[src/rtl/sigma_delta_adc_sequencer.sv]
`default_nettype none
// ============================================================================
// Module      : sigma_delta_adc_sequencer
// Description : Per-channel power/warm-up sequencing for a bank of
//               sigma-delta ADCs, with round-robin merging of the channel
//               samples into one tagged valid/ready stream.
// Revision    : 1.0 - initial release
// ============================================================================
module sigma_delta_adc_sequencer #(
    parameter int NUM_CHANNELS   = 4,
    parameter int ADC_BITLEN     = 16,
    parameter int WARMUP_SAMPLES = 3,
    localparam int CH_W          = (NUM_CHANNELS > 1) ? $clog2(NUM_CHANNELS) : 1
) (
    input  logic                                 clk,
    input  logic                                 rst_n,
    input  logic [NUM_CHANNELS-1:0]              ch_enable,
    output logic [NUM_CHANNELS-1:0]              adc_rst,
    input  logic [NUM_CHANNELS*ADC_BITLEN-1:0]   adc_data,
    input  logic [NUM_CHANNELS-1:0]              adc_vld,
    output logic [ADC_BITLEN-1:0]                m_data,
    output logic [CH_W-1:0]                      m_chan,
    output logic                                 m_valid,
    input  logic                                 m_ready,
    output logic [NUM_CHANNELS-1:0]              ch_running,
    output logic [NUM_CHANNELS-1:0]              overrun,
    input  logic                                 ovr_clear
);

    localparam logic [1:0] c_ST_OFF    = 2'd0;
    localparam logic [1:0] c_ST_WARMUP = 2'd1;
    localparam logic [1:0] c_ST_RUN    = 2'd2;

    localparam bit         c_NO_WARMUP = (WARMUP_SAMPLES == 0);
    localparam logic [7:0] c_WARM_LAST = c_NO_WARMUP ? 8'd0 : 8'(WARMUP_SAMPLES - 1);

    logic [NUM_CHANNELS-1:0] w_load;
    logic [NUM_CHANNELS-1:0] w_rst_dec;
    logic [NUM_CHANNELS-1:0] w_run_dec;

    logic [NUM_CHANNELS-1:0] r_adc_rst;
    logic [NUM_CHANNELS-1:0] r_ch_running;
    logic [NUM_CHANNELS-1:0] r_hold_full;
    logic [NUM_CHANNELS-1:0] r_overrun;
    logic [ADC_BITLEN-1:0]   r_hold_data [NUM_CHANNELS];

    logic                    r_m_valid;
    logic [ADC_BITLEN-1:0]   r_m_data;
    logic [CH_W-1:0]         r_m_chan;
    logic [CH_W-1:0]         r_ptr;

    logic                    w_slot_free;
    logic                    w_any_sel;
    logic                    w_grant;
    logic [CH_W-1:0]         w_sel;
    logic [CH_W-1:0]         w_cand;
    logic [NUM_CHANNELS-1:0] w_gnt_oh;

    // ------------------------------------------------------------------
    // Per-channel sequencer
    // ------------------------------------------------------------------
    generate
        for (genvar i = 0; i < NUM_CHANNELS; i++) begin : g_ch
            logic [1:0] r_state;
            logic [1:0] w_state_nxt;
            logic [7:0] r_warm_cnt;
            logic [7:0] w_warm_cnt_nxt;
            logic       w_rst_o;
            logic       w_run_o;
            logic       w_load_o;

            always_ff @(posedge clk or negedge rst_n) begin
                if (!rst_n) begin
                    r_state    <= c_ST_OFF;
                    r_warm_cnt <= 8'd0;
                end else begin
                    r_state    <= w_state_nxt;
                    r_warm_cnt <= w_warm_cnt_nxt;
                end
            end

            always_comb begin
                w_state_nxt    = r_state;
                w_warm_cnt_nxt = r_warm_cnt;
                if (!ch_enable[i]) begin
                    w_state_nxt    = c_ST_OFF;
                    w_warm_cnt_nxt = 8'd0;
                end else begin
                    case (r_state)
                        c_ST_OFF: begin
                            w_warm_cnt_nxt = 8'd0;
                            w_state_nxt    = c_NO_WARMUP ? c_ST_RUN : c_ST_WARMUP;
                        end
                        c_ST_WARMUP: begin
                            // Strobes while settling are counted and dropped
                            if (adc_vld[i]) begin
                                if (r_warm_cnt == c_WARM_LAST) begin
                                    w_state_nxt = c_ST_RUN;
                                end else begin
                                    w_warm_cnt_nxt = r_warm_cnt + 8'd1;
                                end
                            end
                        end
                        c_ST_RUN: begin
                            w_state_nxt = c_ST_RUN;
                        end
                        default: begin
                            w_state_nxt    = c_ST_OFF;
                            w_warm_cnt_nxt = 8'd0;
                        end
                    endcase
                end
            end

            always_comb begin
                w_rst_o  = 1'b1;
                w_run_o  = 1'b0;
                w_load_o = 1'b0;
                case (r_state)
                    c_ST_WARMUP: begin
                        w_rst_o = 1'b0;
                    end
                    c_ST_RUN: begin
                        w_rst_o  = 1'b0;
                        w_run_o  = 1'b1;
                        w_load_o = ch_enable[i] & adc_vld[i];
                    end
                    default: begin
                        w_rst_o = 1'b1;
                    end
                endcase
            end

            assign w_rst_dec[i] = w_rst_o;
            assign w_run_dec[i] = w_run_o;
            assign w_load[i]    = w_load_o;
        end
    endgenerate

    always_ff @(posedge clk or negedge rst_n) begin
        if (!rst_n) begin
            r_adc_rst    <= '1;
            r_ch_running <= '0;
        end else begin
            r_adc_rst    <= w_rst_dec;
            r_ch_running <= w_run_dec;
        end
    end

    // ------------------------------------------------------------------
    // Round-robin arbiter: search starts one past the last granted channel
    // ------------------------------------------------------------------
    always_comb begin
        w_slot_free = !r_m_valid || m_ready;
        w_any_sel   = 1'b0;
        w_sel       = '0;
        w_cand      = '0;
        for (int k = 1; k <= NUM_CHANNELS; k++) begin
            w_cand = CH_W'((int'(r_ptr) + k) % NUM_CHANNELS);
            if (!w_any_sel && r_hold_full[w_cand]) begin
                w_any_sel = 1'b1;
                w_sel     = w_cand;
            end
        end
        w_grant  = w_slot_free && w_any_sel;
        w_gnt_oh = '0;
        if (w_grant) begin
            w_gnt_oh[w_sel] = 1'b1;
        end
    end

    // ------------------------------------------------------------------
    // Holding registers and sticky overrun flags
    // ------------------------------------------------------------------
    always_ff @(posedge clk or negedge rst_n) begin
        if (!rst_n) begin
            r_hold_full <= '0;
            r_overrun   <= '0;
            for (int i = 0; i < NUM_CHANNELS; i++) begin
                r_hold_data[i] <= '0;
            end
        end else begin
            for (int i = 0; i < NUM_CHANNELS; i++) begin
                // A grant in the same cycle frees the slot, so no overrun then
                if (w_load[i] && r_hold_full[i] && !w_gnt_oh[i]) begin
                    r_overrun[i] <= 1'b1;
                end else if (ovr_clear) begin
                    r_overrun[i] <= 1'b0;
                end

                if (w_load[i]) begin
                    r_hold_full[i] <= 1'b1;
                    r_hold_data[i] <= adc_data[i*ADC_BITLEN +: ADC_BITLEN];
                end else if (!ch_enable[i] || w_gnt_oh[i]) begin
                    r_hold_full[i] <= 1'b0;
                end
            end
        end
    end

    // ------------------------------------------------------------------
    // Output register
    // ------------------------------------------------------------------
    always_ff @(posedge clk or negedge rst_n) begin
        if (!rst_n) begin
            r_m_valid <= 1'b0;
            r_m_data  <= '0;
            r_m_chan  <= '0;
            r_ptr     <= '0;
        end else if (w_grant) begin
            r_m_valid <= 1'b1;
            r_m_data  <= r_hold_data[w_sel];
            r_m_chan  <= w_sel;
            r_ptr     <= w_sel;
        end else if (w_slot_free) begin
            r_m_valid <= 1'b0;
        end
    end

    assign adc_rst    = r_adc_rst;
    assign ch_running = r_ch_running;
    assign overrun    = r_overrun;
    assign m_valid    = r_m_valid;
    assign m_data     = r_m_data;
    assign m_chan     = r_m_chan;

endmodule
`default_nettype wire

[config.mk]
export PLATFORM = ihp-sg13g2
export DESIGN_NAME = sigma_delta_adc_sequencer
export DESIGN_NICKNAME = d
export VERILOG_FILES = /design/src/rtl/sigma_delta_adc_sequencer.sv
export SDC_FILE = /design/constraint.sdc
export NUM_CORES = 1
export LEC_CHECK = 0
export ABC_AREA = 1
export BUFFER_PORTS_ARGS = -buffer_cell sg13g2_buf_2
export CAP_MARGIN = 20
export CORE_MARGIN = 30
export CORE_UTILIZATION = 50
export CTS_BUF_LIST = sg13g2_buf_8
export DETAILED_ROUTE_END_ITERATION = 6
export PLACE_DENSITY = 0.73
export SLEW_MARGIN = 20
export SYNTH_ARGS = -nofsm -noshare
export SYNTH_HDL_FRONTEND = slang
export SYNTH_SLANG_ARGS = --single-unit
[constraint.sdc]
create_clock -name clk -period 1.6 [get_ports clk]
set_clock_uncertainty 0.1 [all_clocks]
set_input_delay 0.24 -clock clk [delete_from_list [all_inputs] [get_ports clk]]
set_output_delay 0.24 -clock clk [all_outputs]
set_load 0.05 [all_outputs]
==> results of run 1 <==
-- cells in the mapped netlist, drive strengths merged, types with 12 or more instances --
| cell | n |
|---|---|
| inv | 81 |
| nand2b | 15 |
| buf | 26 |
| dfrbpq | 139 |
| a21oi | 32 |
| o21ai | 31 |
| nor2b | 37 |
| nand3 | 91 |
| mux2 | 60 |
| nor2 | 73 |
| nor3 | 12 |
| nand2 | 63 |
-- registers in the layout, summed over array words and instances (netlist names) --
name,cells
g_ch.r_warm_cnt,32
r_hold_data,64
m_data,16
r_ptr,2
r_hold_full,4
overrun,4
ch_running,4
m_valid,1
g_ch.r_state,8
adc_rst,4
-- cells by family (layout without fill, tap and decap cells) --
family / count (synthesis) / after routing / synth area share
AOI/OAI and AO/OA: 66 / 66 / 0.0505
muxes: 60 / 60 / 0.0894
and+or+nand+nor: 312 / 312 / 0.226
buffers and inverters: 107 / 337 / 0.0654
DFF: 139 / 139 / 0.559
xor gates and xnor gates: 8 / 8 / 0.00954
-- critical path, delay by kind of cell (launching register included) --
| kind | cells | cell delay, ns |
|---|---|---|
| and+or+nand+nor | 9 | 0.71 |
| buffers and inverters | 4 | 0.43 |
| DFF | 1 | 0.23 |
| AOI/OAI and AO/OA | 1 | 0.15 |
-- routing by layer --
| metal | up-vias | track usage |
|---|---|---|
| Metal3 | 164 | 0.107 |
| Metal5 | - | 0 |
| Metal4 | 2 | 0.000828 |
| Metal1 | 2857 | - |
| Metal2 | 2621 | 0.197 |
-- through the flow --
| step | power (mW) | utilization |
|---|---|---|
| floorplan | 9.92 | - |
| global placement | 11.0 | 0.557 |
| detailed placement | 11.2 | 0.557 |
| CTS | 14.7 | 0.613 |
| global route | 15.8 | 0.624 |
| finish | 15.2 | 0.624 |
-- where the power goes --
group / internal (mW) / switching (mW)
clock: 2.26 / 1.14
sequential: 6.43 / 0.481
combinational: 2.24 / 2.65
total: 10.9 / 4.26
-- layout by cell type (no fill, tap or decap), drive strengths merged, types with 31 or more instances in the layout --
cell type / n
nor2b: 37
dfrbpq: 139
buf: 243
mux2: 60
o21ai: 31
a21oi: 32
nor2: 73
inv: 92
nand2: 63
nand3: 91
-- final cells by class --
| type | instances | area (um^2) | area share |
|---|---|---|---|
| inverter | 81 | 446 | 0.0297 |
| sequential | 139 | 6810 | 0.453 |
| timing repair buffer | 196 | 1910 | 0.127 |
| clock buffer | 49 | 1160 | 0.0769 |
| clock inverter | 11 | 59.9 | 0.00398 |
| multi-input combinational | 446 | 4660 | 0.310 |
-- worst paths after layout --
check                      slack (ns)                           start                                 to
min in group asynchronous        0.23                           rst_n  g_ch[1].r_warm_cnt[3]$_DFFE_PN0P_
max                             -0.14            r_ptr[0]$_DFFE_PN0P_              m_data[7]$_DFFE_PN0P_
max in group asynchronous        0.79                           rst_n             m_data[14]$_DFFE_PN0P_
min                              0.03                       ovr_clear             overrun[3]$_DFFE_PN0P_
min reg2reg                      0.17  g_ch[0].r_state[1]$_DFFE_PN0P_               adc_rst[0]$_DFF_PN1_
max reg2reg                     -0.14            r_ptr[0]$_DFFE_PN0P_              m_data[7]$_DFFE_PN0P_
-- repair_timing --
item	CTS	global route
hold buffers	2	0
hold endpoints to repair	2	0
pin swaps	4	21
resized for setup	7	38
setup endpoints to repair	20	25
cloned	0	0
setup buffers	9	15
==> flow_metrics.tcl, run 1 <==
set metrics [dict create \
    cp_common_cell "nand2_2" \
    cp_data_required_time_ns 1.68 \
    worstHoldPathType "in2reg" \
    crit_chain "buf_1 -> nand2_2 -> nand2_2 -> buf_1 -> nand2_2 -> a22oi_1 -> nand3_1 -> buf_1 -> nor2_2 -> buf_8 -> nand2_2 -> nand3_1 -> nor2b_1 -> nor2b_1" \
    nWellTaps 0 \
    finalNonFillerCells 922 \
    status "finished, violations left" \
    p_leak_nw 675 \
    grt_pass1_vias 5636 \
    fillers 1199 \
    cts.clk_slew.worst_paths_ns 0.03 \
    start_kind "flip-flop" \
    core-area_um2 24100 \
    diodes 0 \
    cts_tree "done" \
    grt.overflow.total 0 \
    ys_seq_elements 139 \
    drc_errors 0 \
    finalCritPeriodShare 1.09 \
    final_nets 989 \
    route.metal4.wl_um 927 \
    dieArea_um2 46700 \
    hold_slack_ns 0.0256 \
    finalInstanceArea_um2 15000 \
    first_pass_iters 5 \
    worst_pin_slew_ns 0.403 \
    synth_ff_type "dfrbpq_1" \
    synth_top_area_frac 0.559 \
    die_h_um 216 \
    synth_cell_types 31 \
    syn_area_um2 12200 \
    finalSetupViolations 20 \
    antenna_left 0 \
    placed_area_um2 13400 \
    drv_cap 0 \
    syn_to_final_growth_pct 23.5 \
    slowest_stage "dfrbpq_2" \
    cts_buffer_depth 3 \
    syn_inst 692 \
    synth_fp_nets 768 \
    critPathMaxStageDelay_ns 0.23 \
    maxSlewViolCount 0 \
    period_needed_ns 1.74 \
    vias_per_cell 6.12 \
    rsz0062_at_grt "true" \
    top_layer_used "Metal5" \
    cts_max_level 5 \
    ys_seq_area_frac 0.559 \
    port_buffers 106 \
    row_count 41 \
    setup_ws_ns -0.139 \
    drv_fanout 1 \
    end_kind "flip-flop" \
    synth_top_area_cell "dfrbpq_1" \
    setup-tns-final_ns -1.67 \
    violations "fanout limit, setup timing" \
    cp.arrival_ns 1.82 \
    syn_avg_cell_area_um2 17.6 \
    worstSkewPairLatency_ns 0.30 \
    die_w_um 216 \
    dp_hpwl_mm 20.3 \
    drtIter0Drc 348 \
    num_vias 5644 \
    cts.sinks 139 \
    setup.worst_path.class "reg2reg" \
    max_freq_mhz 575 \
    grt_use_total 0.0736 \
    start_util 0.505 \
    final_layout_size_suffix_gt1_frac 0.268 \
    power_density_nw_per_um2 1010 \
    ir_drop_mv 18.2 \
    grt_pass1_wl_mm 39.8 \
    slew_headroom 0.839 \
    pin_count 107 \
    metal2Wirelength_mm 14.9 \
    dp_slack_ns -0.106 \
    grt_max_degree 17 \
    dp.cells 839 \
    yosys-top-cells-area "dfrbpq_1 (56%), mux2_1 (8.9%), nand3_1 (6.8%)" \
    numCtsBuffers 49 \
    finalHoldViolations 0 \
    wl_metal3_mm 10.8 \
    yosys_warnings 1 \
    holdPathStages 2 \
    wl_per_cell_um 28.9 \
    gp_congestion 0.529 \
    finalWirelength_mm 26.6 \
    crit_path_max_fanout 7 \
    antenna_found_initial 0 \
    clockRootBuffer "buf_8" \
    reg2reg_depth 14 \
]
(Power assumes the default switching activity.)
==> inputs of run 2 (changes only) <==
--- a/config.mk
+++ b/config.mk
@@ -9,10 +9,11 @@
 export BUFFER_PORTS_ARGS = -buffer_cell sg13g2_buf_2
 export CAP_MARGIN = 20
 export CORE_MARGIN = 30
-export CORE_UTILIZATION = 50
+export CORE_UTILIZATION = 58
 export CTS_BUF_LIST = sg13g2_buf_8
 export DETAILED_ROUTE_END_ITERATION = 6
-export PLACE_DENSITY = 0.73
+export PLACE_DENSITY = 0.83
+export SETUP_SLACK_MARGIN = 0.1
 export SLEW_MARGIN = 20
 export SYNTH_ARGS = -nofsm -noshare
 export SYNTH_HDL_FRONTEND = slang
==> run 2 against run 1 <==
The run still ends with fanout limit, setup timing unresolved. Setup slack hardly changed. Via count is 4.8% higher. Cell count up 1.6%. Non-clock buffer count grew 15. First-iteration DRC count up 47%. Count of clock-buffer cells in the layout did not move. Clock power about the same.
==> flow_metrics.tcl, run 2 (synthesized netlist as in run 1, its figures left out) <==
set metrics [dict create \
    status "finished, violations left" \
    violations "fanout limit, setup timing" \
    cts.clk_slew.worst_paths_ns 0.03 \
    maxSlewViolCount 0 \
    crit_chain "buf_8 -> nand2_2 -> nand2_2 -> nor2_2 -> nand4_1 -> nand3_1 -> buf_2 -> buf_1 -> nand2_1 -> nor2_1 -> nor2_1 -> nor2b_1 -> nor2b_1" \
    cts_tree "done" \
    finalWirelength_mm 28.1 \
    dieArea_um2 42000 \
    final_layout_size_suffix_gt1_frac 0.274 \
    cts_buffer_depth 3 \
    diodes 0 \
    worstSkewPairLatency_ns 0.30 \
    rsz0062_at_grt "true" \
    worstHoldPathType "in2reg" \
    setup_ws_ns -0.139 \
    antenna_left 0 \
    vias_per_cell 6.31 \
    p_clk_frac 0.218 \
    max_freq_mhz 575 \
    num_vias 5917 \
    syn_to_final_growth_pct 25.6 \
    drv_fanout 1 \
    slew_headroom 0.824 \
    power_density_nw_per_um2 1010 \
    nWellTaps 0 \
    period_needed_ns 1.74 \
    start_kind "flip-flop" \
    critPathMaxStageDelay_ns 0.22 \
    final_common_cell "dfrbpq_1" \
    dp_hpwl_mm 20.1 \
    drtIter0Drc 512 \
    drv_cap 0 \
    die_h_um 205 \
    largest_reg_flops 64 \
    final_nets 1004 \
    gp_congestion 0.523 \
    port_buffers 106 \
    setup.worst_path.class "reg2reg" \
    setup-tns-final_ns -0.663 \
    cts.sinks 139 \
    cts_max_level 5 \
    crit_path_max_fanout 5 \
    p_leak_nw 486 \
    grt_pass1_wl_mm 39.7 \
    drc_errors 0 \
    end_kind "flip-flop" \
    grt_use_total 0.0828 \
    first_pass_iters 5 \
    totalPowerFinal_mw 15.5 \
    finalCritPeriodShare 1.09 \
    start_util 0.587 \
    grt_max_degree 17 \
    antenna_found_initial 0 \
    slowest_stage "dfrbpq_2" \
    p_comb_frac 0.334 \
    layout_common_cells "dfrbpq_1 (137), buf_2 (128), nand3_1 (91), inv_1 (88), buf_8 (64)" \
    power_switching_mw 4.41 \
    grt_pass1_vias 5715 \
    die_w_um 205 \
    wl_per_cell_um 30.0 \
    finalHoldViolations 0 \
    dp_slack_ns -0.0396 \
    finalSetupViolations 17 \
    grt.overflow.total 0 \
    numCtsBuffers 49 \
    worst_pin_slew_ns 0.442 \
    internal-power_mw 11.1 \
    top_register "r_hold_data" \
    p_seq_frac 0.447 \
    core-area_um2 20800 \
    ir_drop_mv 11.4 \
    switching_share 0.284 \
    pin_count 107 \
    cp_data_required_time_ns 1.67 \
    row_count 38 \
    metal2Wirelength_mm 14.9 \
    wl_metal3_mm 11.2 \
    cp.arrival_ns 1.81 \
    clockRootBuffer "buf_8" \
    route.metal4.wl_mm 1.96 \
]
==> run 2: changes by cell type in the layout (fill, tap and decap cells not counted), sizes merged <==
cell,before,now
dlygate4sd3,2,6
buf,243,254
==> run 2: power groups by stage <==
stage	Clock (mW)	Sequential (mW)	Combinational, mW
2_1_floorplan	0	7.19	2.73
3_3_place_gp	0	6.91	3.96
3_5_place_dp	0	6.94	4.08
4_1_cts	3.39	6.92	4.37
5_1_grt	3.58	7.02	5.56
6_report	3.39	6.94	5.19
==> run 2: worst paths after layout <==
path,slack [ns],to,cells after the start,startpoint
hold / removal,0.03,r_hold_data[53]$_DFFE_PN0P_,2,adc_data[5]
setup / recovery,-0.14,m_data[7]$_DFFE_PN0P_,13,r_ptr[0]$_DFFE_PN0P_
hold reg to reg,0.18,adc_rst[0]$_DFF_PN1_,1,g_ch[0].r_state[1]$_DFFE_PN0P_
max in group asynchronous,0.80,r_hold_full[1]$_DFFE_PN0P_,3,rst_n
min in group asynchronous,0.26,r_hold_data[35]$_DFFE_PN0P_,2,rst_n
setup reg to reg,-0.14,m_data[7]$_DFFE_PN0P_,13,r_ptr[0]$_DFFE_PN0P_
==> run 2: repair_timing <==
action,CTS,global route
hold endpoints to repair,2,4
setup endpoints to repair,24,28
resized for setup,17,48
setup buffers,9,20
pin swaps,14,27
hold buffers,2,4
==> run 2: metrics by stage <==
step	hold WS [ns]	cells	util	instance area, um^2
after global placement	0.167	842	0.646	13400
after detailed placement	0.167	842	0.646	13400
after CTS	0.00348	913	0.714	14800
after floorplan	0.149	692	-	12200
after global routing	-0.000617	937	0.737	15300
final	0.0294	937	0.737	15300
==> run 2: final cells by class <==
cell class / count / area [um^2]
fill: 791 / 5450
clock buffer: 49 / 1160
multi-input combinational: 446 / 4670
inverter: 81 / 452
clock inverter: 11 / 59.9
sequential: 139 / 6810
timing repair buffer: 211 / 2150
==> run 2: worst max-delay path: cells and delay by family, from the launching register on <==
family | cells | cell delay, ns
AND/OR/NAND/NOR | 10 | 1.01
flip-flops | 1 | 0.22
buffers and inverters | 3 | 0.27
==> run 2: metal layers <==
metal,global-route usage,share of wire
Metal4,0.00136,0.070
Metal3,0.122,0.40
Metal2,0.218,0.53
Metal5,0,0.0013
==> inputs of run 3 (changes only) <==
--- a/config.mk
+++ b/config.mk
@@ -14,6 +14,7 @@
 export DETAILED_ROUTE_END_ITERATION = 6
 export PLACE_DENSITY = 0.83
 export SETUP_SLACK_MARGIN = 0.1
+export SKIP_LAST_GASP = 1
 export SLEW_MARGIN = 20
 export SYNTH_ARGS = -nofsm -noshare
 export SYNTH_HDL_FRONTEND = slang
==> run 3 against run 2 <==
First-iteration DRC count fell by 2.3%. The flow still finishes with violations (fanout limit, setup timing). Die area unchanged. Wire length is 0.49% lower. Flip-flop and latch count unchanged. Global-route usage did not move. Largest power group unchanged. Critical path type unchanged.
==> flow_metrics.tcl, run 3 (synthesized netlist as in run 1, its figures left out) <==
set metrics [dict create \
    first_pass_iters 4 \
    worst_pin_slew_ns 0.455 \
    dp_hpwl_mm 20.1 \
    dp_slack_ns -0.0396 \
    cts.clk_slew.worst_paths_ns 0.03 \
    setup_ws_ns -0.0785 \
    final_util 0.735 \
    finalSetupViolations 19 \
    p_clk_frac 0.220 \
    nWellTaps 0 \
    finalCritPeriodShare 1.05 \
    vias_per_cell 6.36 \
    power_switching_mw 4.39 \
    cts_tree "done" \
    grt_pass1_wl_mm 39.7 \
    period_needed_ns 1.68 \
    p_leak_nw 485 \
    worstSkewPairLatency_ns 0.30 \
    drv_cap 0 \
    violations "fanout limit, setup timing" \
    finalInstanceArea_um2 15300 \
    layout_common_cells "dfrbpq_1 (137), buf_2 (128), nand3_1 (91), inv_1 (88), buf_8 (63)" \
    core-area_um2 20800 \
    totalPowerFinal_mw 15.4 \
    syn_to_final_growth_pct 25.3 \
    grt.overflow.total 0 \
    switching_share 0.285 \
    p_seq_frac 0.450 \
    finalHoldViolations 0 \
    max_freq_mhz 596 \
    cts_max_level 5 \
    gp_congestion 0.523 \
    slew_headroom 0.819 \
    cts_buffer_depth 3 \
    clockRootBuffer "buf_8" \
    cp_data_required_time_ns 1.68 \
    wl_per_cell_um 29.8 \
    finalWirelength_mm 27.9 \
    grt_pass1_vias 5715 \
    antenna_left 0 \
    die_w_um 205 \
    row_count 38 \
    drc_errors 0 \
    final_common_cell "dfrbpq_1" \
    start_kind "flip-flop" \
    numCtsBuffers 49 \
    grt_use_total 0.0828 \
    die_h_um 205 \
    final_nets 1004 \
    p_comb_frac 0.330 \
    antenna_found_initial 0 \
    num_vias 5957 \
    dieArea_um2 42000 \
    fillers 808 \
    status "finished, violations left" \
    start_util 0.587 \
    drv_fanout 1 \
    pin_count 107 \
    setup.worst_path.class "reg2reg" \
    rsz0062_at_grt "true" \
    crit_path_max_fanout 5 \
    power_density_nw_per_um2 1010 \
    end_kind "flip-flop" \
    cts.sinks 139 \
    top_register "r_hold_data" \
    largest_reg_flops 64 \
    internal-power_mw 11.0 \
    worstHoldPathType "in2reg" \
    placed_area_um2 13400 \
    final_layout_size_suffix_gt1_frac 0.273 \
    diodes 0 \
    port_buffers 106 \
    ir_drop_mv 11.5 \
    cp.arrival_ns 1.76 \
    drtIter0Drc 500 \
    maxSlewViolCount 0 \
    grt_max_degree 17 \
]
-- run 3: cell types whose count changed in the layout (fill, tap and decap cells not counted) --
cell,previous run,this run
buf_1,58,59
buf_16,2,1
buf_4,2,3
buf_8,64,63
-- run 3: critical path, stage by stage, from the launching register on --
cell      delay, ns
dfrbpq_2       0.22
buf_8          0.10
nand2_2        0.04
nand2_2        0.09
nor2_2         0.13
nand4_1        0.16
nand3_1        0.14
buf_2          0.11
buf_1          0.07
nand2_1        0.10
nor2_1         0.10
nor2_2         0.05
nor2b_2        0.08
nor2b_1        0.05
-- run 3: timing repair --
item	in CTS	in global routing
hold endpoints to repair	2	4
setup buffers	9	20
gates cloned	0	0
pin swaps	14	25
resized for setup	17	44
endpoints found under the setup margin	24	28
hold buffers	2	4
-- run 3: path summary, 6_finish.rpt --
kind | start | to | slack [ns] | cells past startpoint
worst max register to register | r_ptr[0]$_DFFE_PN0P_ | m_data[0]$_DFFE_PN0P_ | -0.08 | 13
worst max-delay path | r_ptr[0]$_DFFE_PN0P_ | m_data[0]$_DFFE_PN0P_ | -0.08 | 13
min in group asynchronous | rst_n | r_hold_data[35]$_DFFE_PN0P_ | 0.27 | 2
worst min-delay path | adc_data[6] | r_hold_data[54]$_DFFE_PN0P_ | 0.03 | 2
max in group asynchronous | rst_n | r_hold_full[2]$_DFFE_PN0P_ | 0.78 | 3
worst min register to register | g_ch[0].r_state[1]$_DFFE_PN0P_ | adc_rst[0]$_DFF_PN1_ | 0.18 | 1
-- run 3: layer usage --
layer / share of wire / track usage / up-vias / wire length, um
Metal4: 0.060 / 0.00136 / 0 / 1680
Metal3: 0.40 / 0.122 / 270 / 11300
Metal1: - / - / 2885 / -
Metal5: 0 / 0 / - / 0
Metal2: 0.54 / 0.218 / 2802 / 15000
-- run 3: through the flow --
stage / instances / TNS [ns] / hold WS (ns)
2_1_floorplan: 692 / 0 / 0.149
3_3_place_gp: 842 / 0 / 0.167
3_5_place_dp: 842 / -0.190 / 0.167
4_1_cts: 913 / 0 / 0.00348
5_1_grt: 937 / -2.45 / -0.000131
6_report: 937 / -0.721 / 0.0291
-- run 3: area by class of cell --
type | count | area (um^2) | area share
Clock buffer | 49 | 1160 | 0.0758
Clock inverter | 11 | 59.9 | 0.00393
Inverter | 81 | 452 | 0.0296
Multi-Input combinational cell | 446 | 4670 | 0.306
Sequential cell | 139 | 6810 | 0.447
Timing Repair Buffer | 211 | 2110 | 0.138
-- run 3: power groups by stage --
| stage | Combinational [mW] | Clock [mW] | Sequential, mW |
|---|---|---|---|
| floorplan | 2.73 | 0 | 7.19 |
| global placement | 3.96 | 0 | 6.91 |
| detailed placement | 4.08 | 0 | 6.94 |
| CTS | 4.37 | 3.39 | 6.92 |
| global route | 5.45 | 3.58 | 7.03 |
| finish | 5.10 | 3.39 | 6.94 |
